### config.mk
export PLATFORM = asap7
export DESIGN_NAME = ram_loader
export DESIGN_NICKNAME = d
export VERILOG_FILES = /design/src/rtl/ram_loader_pkg.sv /design/src/rtl/ram_loader.sv
export SDC_FILE = /design/constraint.sdc
export NUM_CORES = 1
export LEC_CHECK = 0
export ABC_AREA = 0
export BUFFER_PORTS_ARGS = -buffer_cell BUFx2_ASAP7_75t_R
export CORE_UTILIZATION = 45
export CORNER = BC
export DETAILED_ROUTE_END_ITERATION = 6
export PLACE_DENSITY = 0.7
export SKIP_CTS_REPAIR_TIMING = 1
export SLEW_MARGIN = 10
export SYNTH_ARGS = -nofsm -noshare
export SYNTH_HDL_FRONTEND = slang
export SYNTH_SLANG_ARGS = --single-unit
export TNS_END_PERCENT = 100
### constraint.sdc
# times in ps, capacitances in fF
create_clock -name clk -period 300 [get_ports clk]
set_input_delay 60 -clock clk [delete_from_list [all_inputs] [get_ports clk]]
set_output_delay 60 -clock clk [all_outputs]
set_load 2 [all_outputs]
### src/rtl/ram_loader_pkg.sv
// Shared definitions for the RAM loader: default widths and FSM state encoding.
// Pure declarations, no logic.
// Imported by ram_loader.
package ram_loader_pkg;

  localparam int AW_DEF    = 4;
  localparam int DW_DEF    = 8;
  localparam int DEPTH_DEF = 1 << AW_DEF;

  typedef enum logic [2:0] {
    ST_IDLE   = 3'd0,
    ST_RECV   = 3'd1,
    ST_WRITE  = 3'd2,
    ST_VERIFY = 3'd3,
    ST_FIN    = 3'd4
  } loader_state_t;

endpackage

### src/rtl/ram_loader.sv
// Streams bytes from a valid/ready source into consecutive RAM words, holding the CPU in prog mode.
// Latency: byte accepted cycle N -> mem_we cycle N+1 (readback compare N+2 with verify); 1 word/2 cycles (3 with verify).
// Backpressure: in_ready only in RECV; source may stall indefinitely. Readback verify: RAM_LOADER_VERIFY_EN.
import ram_loader_pkg::*;

module ram_loader #(
  parameter int AW = AW_DEF,
  parameter int DW = DW_DEF
) (
  input  logic          clk,
  input  logic          rst_n,
  input  logic          start,
  input  logic [AW-1:0] base,
  input  logic [AW-1:0] len,
  input  logic          in_valid,
  input  logic [DW-1:0] in_data,
  output logic          in_ready,
  output logic          mem_we,
  output logic [AW-1:0] mem_addr,
  output logic [DW-1:0] mem_wdata,
  input  logic [DW-1:0] mem_rdata,
  output logic          prog,
  output logic          done,
  output logic          err,
  output logic [DW-1:0] csum
);

  loader_state_t r_state;
  logic [AW-1:0] r_addr;
  logic [AW-1:0] r_rem;      // words left incl. current; len=0 wraps to DEPTH naturally
  logic [DW-1:0] r_wdata;
  logic [DW-1:0] r_csum;
  logic          r_in_ready;
  logic          r_mem_we;
  logic          r_prog;
  logic          r_done;
  logic          r_err;
  logic          w_last;

  assign w_last = (r_rem == {{(AW-1){1'b0}}, 1'b1});

  // Single FSM: all outputs registered and updated on the transition into each state
  always_ff @(posedge clk or negedge rst_n) begin
    if (!rst_n) begin
      r_state    <= ST_IDLE;
      r_addr     <= '0;
      r_rem      <= '0;
      r_wdata    <= '0;
      r_csum     <= '0;
      r_in_ready <= 1'b0;
      r_mem_we   <= 1'b0;
      r_prog     <= 1'b0;
      r_done     <= 1'b0;
      r_err      <= 1'b0;
    end else begin
      r_mem_we <= 1'b0;
      r_done   <= 1'b0;
      case (r_state)
        ST_IDLE: begin
          if (start) begin
            r_addr     <= base;
            r_rem      <= len;
            r_csum     <= '0;
            r_err      <= 1'b0;
            r_prog     <= 1'b1;
            r_in_ready <= 1'b1;
            r_state    <= ST_RECV;
          end
        end
        ST_RECV: begin
          if (in_valid) begin
            r_wdata    <= in_data;
            r_csum     <= r_csum + in_data;
            r_in_ready <= 1'b0;
            r_mem_we   <= 1'b1;
            r_state    <= ST_WRITE;
          end
        end
`ifdef RAM_LOADER_VERIFY_EN
        ST_WRITE: begin
          r_state <= ST_VERIFY;
        end
        ST_VERIFY: begin
          if (mem_rdata != r_wdata) begin
            r_err   <= 1'b1;
            r_prog  <= 1'b0;
            r_done  <= 1'b1;
            r_state <= ST_FIN;
          end else if (w_last) begin
            r_prog  <= 1'b0;
            r_done  <= 1'b1;
            r_state <= ST_FIN;
          end else begin
            r_addr     <= r_addr + 1'b1;
            r_rem      <= r_rem - 1'b1;
            r_in_ready <= 1'b1;
            r_state    <= ST_RECV;
          end
        end
`else
        ST_WRITE: begin
          if (w_last) begin
            r_prog  <= 1'b0;
            r_done  <= 1'b1;
            r_state <= ST_FIN;
          end else begin
            r_addr     <= r_addr + 1'b1;
            r_rem      <= r_rem - 1'b1;
            r_in_ready <= 1'b1;
            r_state    <= ST_RECV;
          end
        end
`endif
        ST_FIN: begin
          r_state <= ST_IDLE;
        end
        default: begin
          r_state    <= ST_IDLE;
          r_in_ready <= 1'b0;
          r_prog     <= 1'b0;
        end
      endcase
    end
  end

  assign in_ready  = r_in_ready;
  assign mem_we    = r_mem_we;
  assign mem_addr  = r_addr;
  assign mem_wdata = r_wdata;
  assign prog      = r_prog;
  assign done      = r_done;
  assign csum      = r_csum;

`ifdef RAM_LOADER_VERIFY_EN
  assign err = r_err;
`else
  // Without readback there is nothing to flag; the register folds away
  logic w_unused_rdata;
  assign w_unused_rdata = ^{mem_rdata, r_err};
  assign err = 1'b0;
`endif

endmodule

Yosys cells after proc, flatten, opt, wreduce, memory -nomap -nowiden --
Index checks and enable logic that the tools add are counted.
Word-level totals: flip-flop bits (word level) 31, input port bits 28, output and inout bits 25
Operators by class: bitwise logic cells 2, eq/ne operators 8, add/sub/neg operators 3, mux-type cells 23, reduce and logical (&&, ||, !) cells 10
Operators with widths (count):
- 2-to-1 mux 4 bit | 4
- 2-to-1 mux 8 bit | 2
- one-hot mux 4 bit (2 select lines) | 2
- one-hot mux 8 bit (2 select lines) | 1
- 2-to-1 mux 3 bit | 3
- one-hot mux 3 bit (3 select lines) | 1
- AND reduction 3 bit | 3
- adder 8 bit | 1
- 2-to-1 mux 1 bit | 8
- != test 2 bit, second input constant | 4
- adder 4 x 1 -> 4 bit, second input constant | 1
- equality test 4 x 1 -> 1 bit, second input constant | 1
- one-hot mux 1 bit (4 select lines) | 1
- AND reduction 2 bit | 2
- AND reduction 4 bit | 1
- nonzero test 2 bit | 2
- subtractor 4 x 1 -> 4 bit, second input constant | 1
- equality test 3 x 1 -> 1 bit, second input constant | 1
- equality test 3 x 2 -> 1 bit, second input constant | 1
- equality test 3 bit, second input constant | 1
- zero test 3 bit | 1
- one-hot mux 1 bit (3 select lines) | 1
- inverter 1 bit | 2
- OR reduction 2 bit | 1

Logic depth before layout (Yosys ltp) --
Gate-level depths: netlist of run 1.
word-level depth 4, gate-level depth with buffers 10, depth with buffers taken out 10

Worst setup path after synthesis of run 1 --
Ideal clock, no wire load.
path type register -> register, start point register r_csum[0] (netlist: csum[0]), end point register r_csum[6] (netlist: csum[6]), path buffers 0, cell stages (with the launch flop) 11, arrival 213.2 ps, period minus slack after synthesis 228.0 ps, setup slack 72.0 ps, path through DFFASRHQNx1 INVx4 AND2x2 FAx1 INVx1 MAJx2 AO221x1 NAND2x1 XNOR2x2 AND3x1 AO21x1
On the way: longest elaborated chain between the ends 3
Ends and longest elaborated chain:
- start: declaration | RTL line ram_loader.sv:32 | logic [DW-1:0] r_csum;
- start signal: assignment | RTL line ram_loader.sv:73 | r_csum <= r_csum + in_data;
- adder 8 bit | RTL line ram_loader.sv:73
- 2-to-1 mux 8 bit | RTL line ram_loader.sv:71 | if (in_valid) begin
- one-hot mux 8 bit (2 select lines) | RTL line ram_loader.sv:58 | case (r_state)
No other way between the ends. The select of a mux whose other input is x is not followed. A chain may end at the register's enable or synchronous reset.

Worst setup path after layout of run 1 --
start point register r_state[0], end point register r_csum[5] (netlist: csum[5])
On the way: longest elaborated chain between the ends 3, elaborated cells between the ends (all ways) 7, those cells by class eq/ne (3); mux (1); reduce/logical (3)
Ends and longest elaborated chain:
- start: declaration | RTL line ram_loader.sv:28 | loader_state_t r_state;
- start signal: assignment | RTL line ram_loader.sv:45 | r_state <= ST_IDLE;
- start signal: assignment | RTL line ram_loader.sv:67 | r_state <= ST_RECV;
- start signal: assignment | RTL line ram_loader.sv:76 | r_state <= ST_WRITE;
- equality test 3 x 1 -> 1 bit or zero test 3 bit (tied branches) | RTL line ram_loader.sv:58
- != test 2 bit (no line) or nonzero test 2 bit (tied branches)
- AND reduction 3 bit (no line)
Parallel ways exist; a longest one is shown, timed or not.

==> impl_metrics.csv, run 1 <==
group,metric,value,unit
clock_tree,htreeDepth,2,
timing,finalSetupViolCount,0,
synth,synth_top_cell_by_area,"DFFASRHQNx1",
synth,synthTopCellsByCount,"DFFASRHQNx1, INVx1, AO21x1",
routing,drt_pre_antenna_iters,3,
timing,rsz0062_at_grt,"false",
place,io_buffers,43,
status,status,"completed",
routing,totalWireLength,499,um
critical_path,cp.required,324,ps
power,comb_power_share,0.550,
layout,antenna_cells,0,
power,p_total,0.000901,W
synth,synth_top_flop_cell,"DFFASRHQNx1",
synth,yosysTopAreaCellShare,0.431,
timing,fin_crit_sh,0.843,
hold_path,hold_class,"in -> async",
run,maxCapViolations,0,
clock_tree,cts_root_buf,"BUFx2",
routing,drcViolationCount,0,
synth,yosysSeqAreaShare,0.431,
clock_tree,cts_made_buffers,5,
power,peakVddDrop,4600,uV
global_route,track_usage,0.0660,
global_route,grt_pass1_wl,827,um
die,die_area,95.8,um2
power,p_sw,0.000363,W
timing,min_period,253,ps
die,core-area,58.4,um2
global_route,grt_max_degree,32,
die,die_w,9.79,um
power,p_sw_frac,0.403,
clock_tree,clockBufferDepth,2,
routing,post_drt_wl_per_cell,1.53,um
routing,vias,2059,
synth,ys_warn_count,1,
clock_tree,cts_tree,"built",
die,rows,28,
global_route,overflow,0,
synth,synthCells,197,
power,p_int,0.000538,W
clock_tree,clk_latency,36,ps
timing,finalSetupTns,0,ps
layout,final_nets,299,
layout,area_delta_synth_final,23.2,%
routing,viasPerCell,6.32,
clock_tree,cts.sinks,31,
power,p_seq_frac,0.328,
power,leakage,16.0,nW
synth,synth.most_common_cell,"DFFASRHQNx1",
critical_path,cp-start-kind,"register",
place,gp_congestion,0.532,
layout,drive_gt1_frac,0.374,
place,dp_hpwl,373,um
timing,fmax,3.95,GHz
critical_path,critical_path_arrival,277,ps
timing,timing.final.max_slew_violations,0,
die,ioPinCount,53,
critical_path,r2r-start,"r_state[0]",
routing,ant_nets,0,
power,power.share.clock,0.123,
routing,drtIter0Drc,53,
synth,async_reset_ff_frac,1.00,
synth,ys_top_cells_by_area,"DFFASRHQNx1, AO21x1, AND3x1, XNOR2x2, INVx1",
timing,finalClockSkew,3.09,ps
synth,netlist_area,27.3,um2
critical_path,crit_path_end_kind,"register",
timing,slew_headroom,0.632,
timing,tightest_slew,118,ps
synth,synth_seq_cells,31,
die,die_h,9.79,um
power,power.density,26800,nW/um2
die,initial_utilization,0.468,
timing,hold_violations,0,
synth,synth_area_per_cell,0.139,um2
critical_path,critPathMaxFanout,17,
critical_path,path_class,"reg -> reg",
synth,ys_types,34,
global_route,grt_pass1_vias,1843,
critical_path,crit_start,"r_state[0]",
clock_tree,clk_pin_slew,21,ps
layout by cell type, fill, tap and decap left out, types with 7 or more instances in the layout:
cell,instances
DFFASRHQNx1,31
BUFx2,48
AND3x1,19
AND2x2,11
XNOR2x2,7
AO32x1,7
TIEHIx1,31
AO21x1,23
INVx2,7
OA211x2,7
INVx1,25
final timing paths:
kind / to / slack, ps / cells past startpoint
worst max-delay path: csum[5] / 47 / 6
worst min-delay path: csum[3] / 36 / 1
worst max register to register: csum[5] / 47 / 6
worst min register to register: csum[7] / 42 / 1
max in group asynchronous: csum[0] / 241 / 1
min in group clk: r_rem[3] / 36 / 3
metal layers:
| metal | up-vias | global-route usage | wire length (um) |
|---|---|---|---|
| M7 | - | 0 | 0 |
| M6 | 0 | 0 | 0 |
| M5 | 0 | 0.0279 | 27 |
| M4 | 30 | 0.0218 | 35 |
| M3 | 104 | 0.116 | 223 |
| M2 | 1138 | 0.161 | 211 |
| M1 | 787 | - | - |
flip-flops by register name (all words and copies together) (netlist names):
name	count
prog	1
csum	8
mem_we	1
r_state	3
mem_addr	4
mem_wdata	8
r_rem	4
in_ready	1
done	1
kinds of logic after synthesis:
kind of cell             share of synthesized area
XOR/XNOR                                    0.0470
AND/OR/NAND/NOR                              0.159
buffers and inverters                       0.0769
adder cells (fa/ha/maj)                     0.0267
AO/OA/AOI/OAI                                0.256
other                                      0.00321
flip-flops                                   0.431
stage by stage:
step / instance area, um2 / utilization / cells / hold WS, ps / setup WS, ps
2_1_floorplan: 28.6 / - / 227 / 39.8 / 72.0
3_3_place_gp: 32.9 / 0.563 / 319 / 40.8 / 52.1
3_5_place_dp: 32.9 / 0.563 / 319 / 41.3 / 50.6
4_1_cts: 33.6 / 0.576 / 326 / 34.8 / 47.3
5_1_grt: 33.6 / 0.576 / 326 / 33.4 / 37.3
6_report: 33.6 / 0.576 / 326 / 35.8 / 47.1
worst max-delay path: stages, from the launching register on:
cell and delay [ps]:
DFFASRHQNx1 55, INVx1 16, AND3x1 46, NAND2x1 57, INVx2 29, AND3x1 22, AO21x2 12
power groups by stage:
stage	Clock (W)	Combinational [W]	Sequential (W)
final	0.000111	0.000495	0.000295
after global routing	0.000117	0.000518	0.000300
after CTS	0.000112	0.000496	0.000296
after detailed placement	0	0.000495	0.000301
after global placement	0	0.000493	0.000299
after floorplan	0	0.000407	0.000291
area by class of cell:
type                       count  area [um2]
inverter                      33        1.59
tap                           56        1.63
tie                           32        1.40
sequential                    31        11.8
multi-input combinational    124        13.4
fill                         348        24.7
timing repair buffer          43        3.13
clock buffer                   7       0.773
(Power assumes the default switching activity.)
==> run 2, diff against run 1 <==
Settings changed: ABC_AREA 0 to 1.
Clock period 300 ps to 260 ps, I/O delays scaled along.
==> impl_metrics.csv, run 2 <==
group,metric,value,unit
status,status,"completed",
die,die_h,10.1,um
layout,final_common_cell,"BUFx2",
power,peakVddDrop,5210,uV
place,gp_congestion,0.502,
critical_path,crit_path_end_kind,"register",
timing,finalSetupTns,0,ps
die,initial_utilization,0.467,
routing,drt_pre_antenna_iters,2,
clock_tree,cts_root_buf,"BUFx2",
critical_path,max_stage_delay,51,ps
synth,netlist_area,29.2,um2
die,die_area,101,um2
layout,layout_common_cells,"BUFx2, INVx1, DFFASRHQNx1, TIEHIx1, NOR2x1",
clock_tree,clk_pin_slew,20,ps
critical_path,cpMostUsedCell,"NAND2x1",
layout,multiInputGateArea,14.6,um2
timing,fmax,5.04,GHz
synth,ys_top_cells_by_area,"DFFASRHQNx1, NOR2x1, OAI21x1, INVx1, AO21x1",
global_route,track_usage,0.0651,
synth,synth_top_cell_by_area,"DFFASRHQNx1",
critical_path,crit_path_top_delay_cell,"DFFASRHQNx1",
die,ioPinCount,53,
global_route,grt_pass1_wl,845,um
layout,post-route-util,0.569,
layout,area_delta_synth_final,21.9,%
routing,totalWireLength,500,um
clock_tree,cts_made_buffers,5,
timing,hold_violations,0,
critical_path,cp_cell_sequence,"INVx1, AND3x1, NAND2x2, NAND2x1, INVx2, NAND2x1, OAI21x1",
synth,ys_warn_count,1,
timing,min_period,199,ps
layout,antenna_cells,0,
layout,regArea,11.8,um2
clock_tree,clk_latency,37,ps
routing,ant_nets,0,
die,rows,29,
synth,yosysTopAreaCellShare,0.402,
power,leakage,17.3,nW
routing,vias,2027,
global_route,grt_max_degree,32,
critical_path,cp-start-kind,"register",
power,power.density,30700,nW/um2
synth,ys_types,28,
layout,nFillCells,376,
synth,synth_top_flop_cell,"DFFASRHQNx1",
layout,drive_gt1_frac,0.332,
global_route,overflow,0,
layout,final_nets,329,
timing,tightest_slew,106,ps
synth,synthTopCellsByCount,"INVx1, DFFASRHQNx1, NOR2x1",
clock_tree,htreeDepth,2,
timing,finalClockSkew,2.85,ps
synth,async_reset_ff_frac,1.00,
hold_path,hold_class,"in -> async",
clock_tree,cts_tree,"built",
routing,drtIter0Drc,31,
clock_tree,clockBufferDepth,2,
die,die_w,10.1,um
routing,drcViolationCount,0,
critical_path,path_class,"reg -> reg",
place,io_buffers,43,
synth,synth.most_common_cell,"INVx1",
timing,finalSetupViolCount,0,
timing,rsz0062_at_grt,"false",
critical_path,critPathMaxFanout,16,
timing,timing.final.max_slew_violations,0,
synth,synth_seq_cells,31,
run,maxCapViolations,0,
critical_path,crit_family,"simple AND/OR/NAND/NOR gates",
critical_path,cp.required,292,ps
global_route,grt_pass1_vias,1984,
critical_path,critical_path_arrival,230,ps
die,core-area,62.6,um2
synth,synthCells,225,
critical_path,cp_num_buf_inv,2,
timing,slew_headroom,0.670,
clock_tree,cts.sinks,31,
routing,viasPerCell,5.65,
timing,fin_crit_sh,0.764,
synth,yosysSeqAreaShare,0.402,
place,dp_hpwl,393,um
routing,post_drt_wl_per_cell,1.39,um
synth,synth_area_per_cell,0.130,um2
## run 2: changes by cell type after synthesis, moves of 7 or more
cell,before,now
XOR2x2,1,9
INVx1,25,39
OAI21x1,5,15
NAND2x1,5,18
NOR2x1,2,27
AND3x1,19,9
AO32x1,7,0
OA211x2,7,0
AO21x2,2,9
## run 2: worst paths after layout
check,startpoint,endpoint,slack (ps),cells after the start
max,r_state[0],csum[4],61,7
min,rst_n,csum[5],27,1
max reg2reg,r_state[0],csum[4],61,7
min reg2reg,mem_addr[1],mem_addr[1],42,1
max in group asynchronous,rst_n,r_rem[0],209,1
min in group clk,base[1],mem_addr[1],38,4
## run 2: cell type report
class,count,area share
Multi-Input combinational cell,140,0.411
Sequential cell,31,0.330
Timing Repair Buffer,44,0.0905
Inverter,46,0.0602
Tap cell,58,0.0475
Tie cell,32,0.0393
Clock buffer,8,0.0209
## run 2: kinds of logic (layout without fill, tap and decap cells)
family                   count (synthesis)  count (layout)  synth area share
XOR/XNOR                                13              13            0.0714
AO/OA/AOI/OAI                           54              54             0.196
adder cells (fa/ha/maj)                  1               1           0.00699
AND/OR/NAND/NOR                         72              72             0.227
other                                    2              32           0.00300
flip-flops                              31              31             0.402
buffers and inverters                   52              98            0.0934
## run 2: power by group
group | leakage (nW) | switching [W] | internal, W | total [W]
sequential | 3.47 | 0.0000580 | 0.000275 | 0.000333
combinational | 13.3 | 0.000345 | 0.000295 | 0.000640
clock | 0.533 | 0.0000600 | 0.0000614 | 0.000121
## run 2: per-layer routing
layer	vias to the layer above	routed length, um	GRT usage
M1	810	-	-
M2	1096	205	0.146
M5	0	28	0.0277
M6	0	0	0
M4	32	45	0.0265
M3	89	221	0.120
M7	-	0	0
## run 2: per-stage QoR
stage / power [W] / cells / worst slack, ps / instance area, um2 / hold slack [ps]
CTS: 0.00110 / 359 / 61.6 / 35.6 / 29.8
detailed placement: 0.000982 / 351 / 49.0 / 34.8 / 42.5
finish: 0.00109 / 359 / 61.5 / 35.6 / 27.5
floorplan: 0.000872 / 255 / 69.5 / 30.5 / 35.1
global placement: 0.000975 / 351 / 49.6 / 34.8 / 41.7
global route: 0.00114 / 359 / 54.3 / 35.6 / 29.1
==> run 3, diff against run 2 <==
Settings changed: PLACE_DENSITY 0.7 to 0.72.
Clock period 260 ps to 175 ps, I/O delays scaled along.
==> impl_metrics.csv, run 3 (synthesis results as in run 2) <==
group,metric,value,unit
status,status,"finished, violations left",
status,violations,"negative setup slack",
critical_path,path_class,"reg -> reg",
layout,drive_gt1_frac,0.377,
die,die_area,101,um2
power,p_seq_frac,0.291,
global_route,grt_pass1_vias,2029,
critical_path,critical_path_arrival,201,ps
routing,viasPerCell,5.55,
clock_tree,cts.sinks,31,
routing,totalWireLength,527,um
routing,vias,2087,
global_route,overflow,0,
clock_tree,cts_made_buffers,5,
critical_path,reg2reg_depth,10,
clock_tree,cts_root_buf,"BUFx2",
die,core-area,62.6,um2
layout,final_nets,348,
timing,fmax,5.65,GHz
layout,fin_area,37.0,um2
layout,nFillCells,371,
place,gp_congestion,0.512,
routing,post_drt_wl_per_cell,1.40,um
routing,ant_nets,0,
timing,finalClockSkew,3.32,ps
power,p_int,0.000956,W
timing,hold_violations,0,
routing,drtIter0Drc,49,
global_route,grt_pass1_wl,856,um
die,die_w,10.1,um
layout,final_common_cell,"BUFx2",
power,power.share.clock,0.079,
critical_path,r2r_slack,-2,ps
layout,antenna_cells,0,
power,power.density,44900,nW/um2
timing,fin_ws,-1.90,ps
clock_tree,clk_pin_slew,22,ps
die,die_h,10.1,um
power,p_sw,0.000708,W
place,io_buffers,43,
power,p_sw_frac,0.426,
routing,drt_pre_antenna_iters,3,
run,maxCapViolations,0,
place,dp_hpwl,412,um
layout,area_delta_synth_final,26.9,%
routing,top_layer_used,"M5",
power,comb_power_share,0.630,
timing,fin_crit_sh,1.01,
routing,drcViolationCount,0,
die,initial_utilization,0.467,
timing,min_period,177,ps
routing,route.m3.wl,257,um
critical_path,cp-start-kind,"register",
clock_tree,cts_tree,"built",
clock_tree,htreeDepth,2,
timing,tightest_slew,107,ps
critical_path,r2r-start,"csum[0]",
routing,m2Wirelength,193,um
critical_path,cp.required,199,ps
place,placed_area,36.4,um2
routing,route.m4.wl,46,um
timing,timing.final.max_slew_violations,0,
timing,rsz0062_at_grt,"true",
timing,slew_headroom,0.664,
critical_path,crit_path_end_kind,"register",
layout,layout_common_cells,"BUFx2, INVx1, DFFASRHQNx1, TIEHIx1, NOR2x1",
layout,post-route-util,0.592,
timing,finalSetupTns,-1.90,ps
global_route,track_usage,0.0664,
global_route,grt_max_degree,32,
critical_path,r2r_end,"csum[4]",
die,ioPinCount,53,
die,rows,29,
hold_path,hold_class,"in -> async",
timing,finalSetupViolCount,1,
power,leakage,19.0,nW
power,peakVddDrop,7430,uV
clock_tree,clk_latency,36,ps
timing,hold_ws,10.3,ps
critical_path,critPathMaxFanout,2,
clock_tree,clockBufferDepth,2,
run 3: cell types whose count changed in the layout (fill, tap and decap cells not counted):
| cell | previous run | this run |
|---|---|---|
| NAND2x2 | 3 | 4 |
| INVx1 | 39 | 36 |
| BUFx2 | 50 | 49 |
| INVx2 | 6 | 9 |
| BUFx3 | 1 | 19 |
| BUFx12 | 1 | 0 |
run 3: critical path, stage by stage, from the launching register on:
cell and delay [ps]:
DFFASRHQNx1 44, INVx2 9, NAND2x2 11, INVx2 6, FAx1 14, INVx1 14
NAND3x1 14, INVx1 9, NOR2x1 9, XNOR2x2 26, OAI21x1 8
run 3: area by class of cell:
cell class	instances	area, um2	share of cell area
repair buffers	62	4.80	0.129
inverters	46	2.19	0.0590
multi-input cells	141	14.8	0.399
clock buffers	6	0.437	0.0118
flip-flops and latches	31	11.8	0.317
well taps	58	1.69	0.0457
tie cells	32	1.40	0.0378
run 3: power by group through the flow:
stage,Sequential [W],Clock [W],Combinational (W)
2_1_floorplan,0.000496,0,0.000806
3_3_place_gp,0.000492,0,0.00103
3_5_place_dp,0.000493,0,0.00104
4_1_cts,0.000486,0.000132,0.00104
5_1_grt,0.000491,0.000139,0.00110
6_report,0.000484,0.000131,0.00105
run 3: through the flow:
stage               setup slack [ps]  instances  total power (W)
floorplan                      -4.25        255          0.00130
global placement               0.343        368          0.00152
detailed placement           -0.0364        368          0.00153
CTS                            -2.51        374          0.00166
global route                   -7.94        376          0.00173
finish                         -1.90        376          0.00166
run 3: how the worst max path moves through the flow:
stage,startpoint,endpoint,slack [ps],cells past startpoint
after global routing,r_state[2],csum[7],-8,6
after global placement,csum[0],csum[4],0.3,10
after floorplan,csum[0],csum[4],-4,10
after CTS,csum[0],csum[4],-3,10
after detailed placement,csum[0],csum[4],-0.04,10
final,csum[0],csum[4],-2,10
run 3: layer usage:
| layer | up-vias | track usage |
|---|---|---|
| M5 | 0 | 0.0289 |
| M4 | 33 | 0.0282 |
| M3 | 78 | 0.139 |
| M2 | 1128 | 0.129 |
| M7 | - | 0 |
| M6 | 0 | 0 |
| M1 | 848 | - |
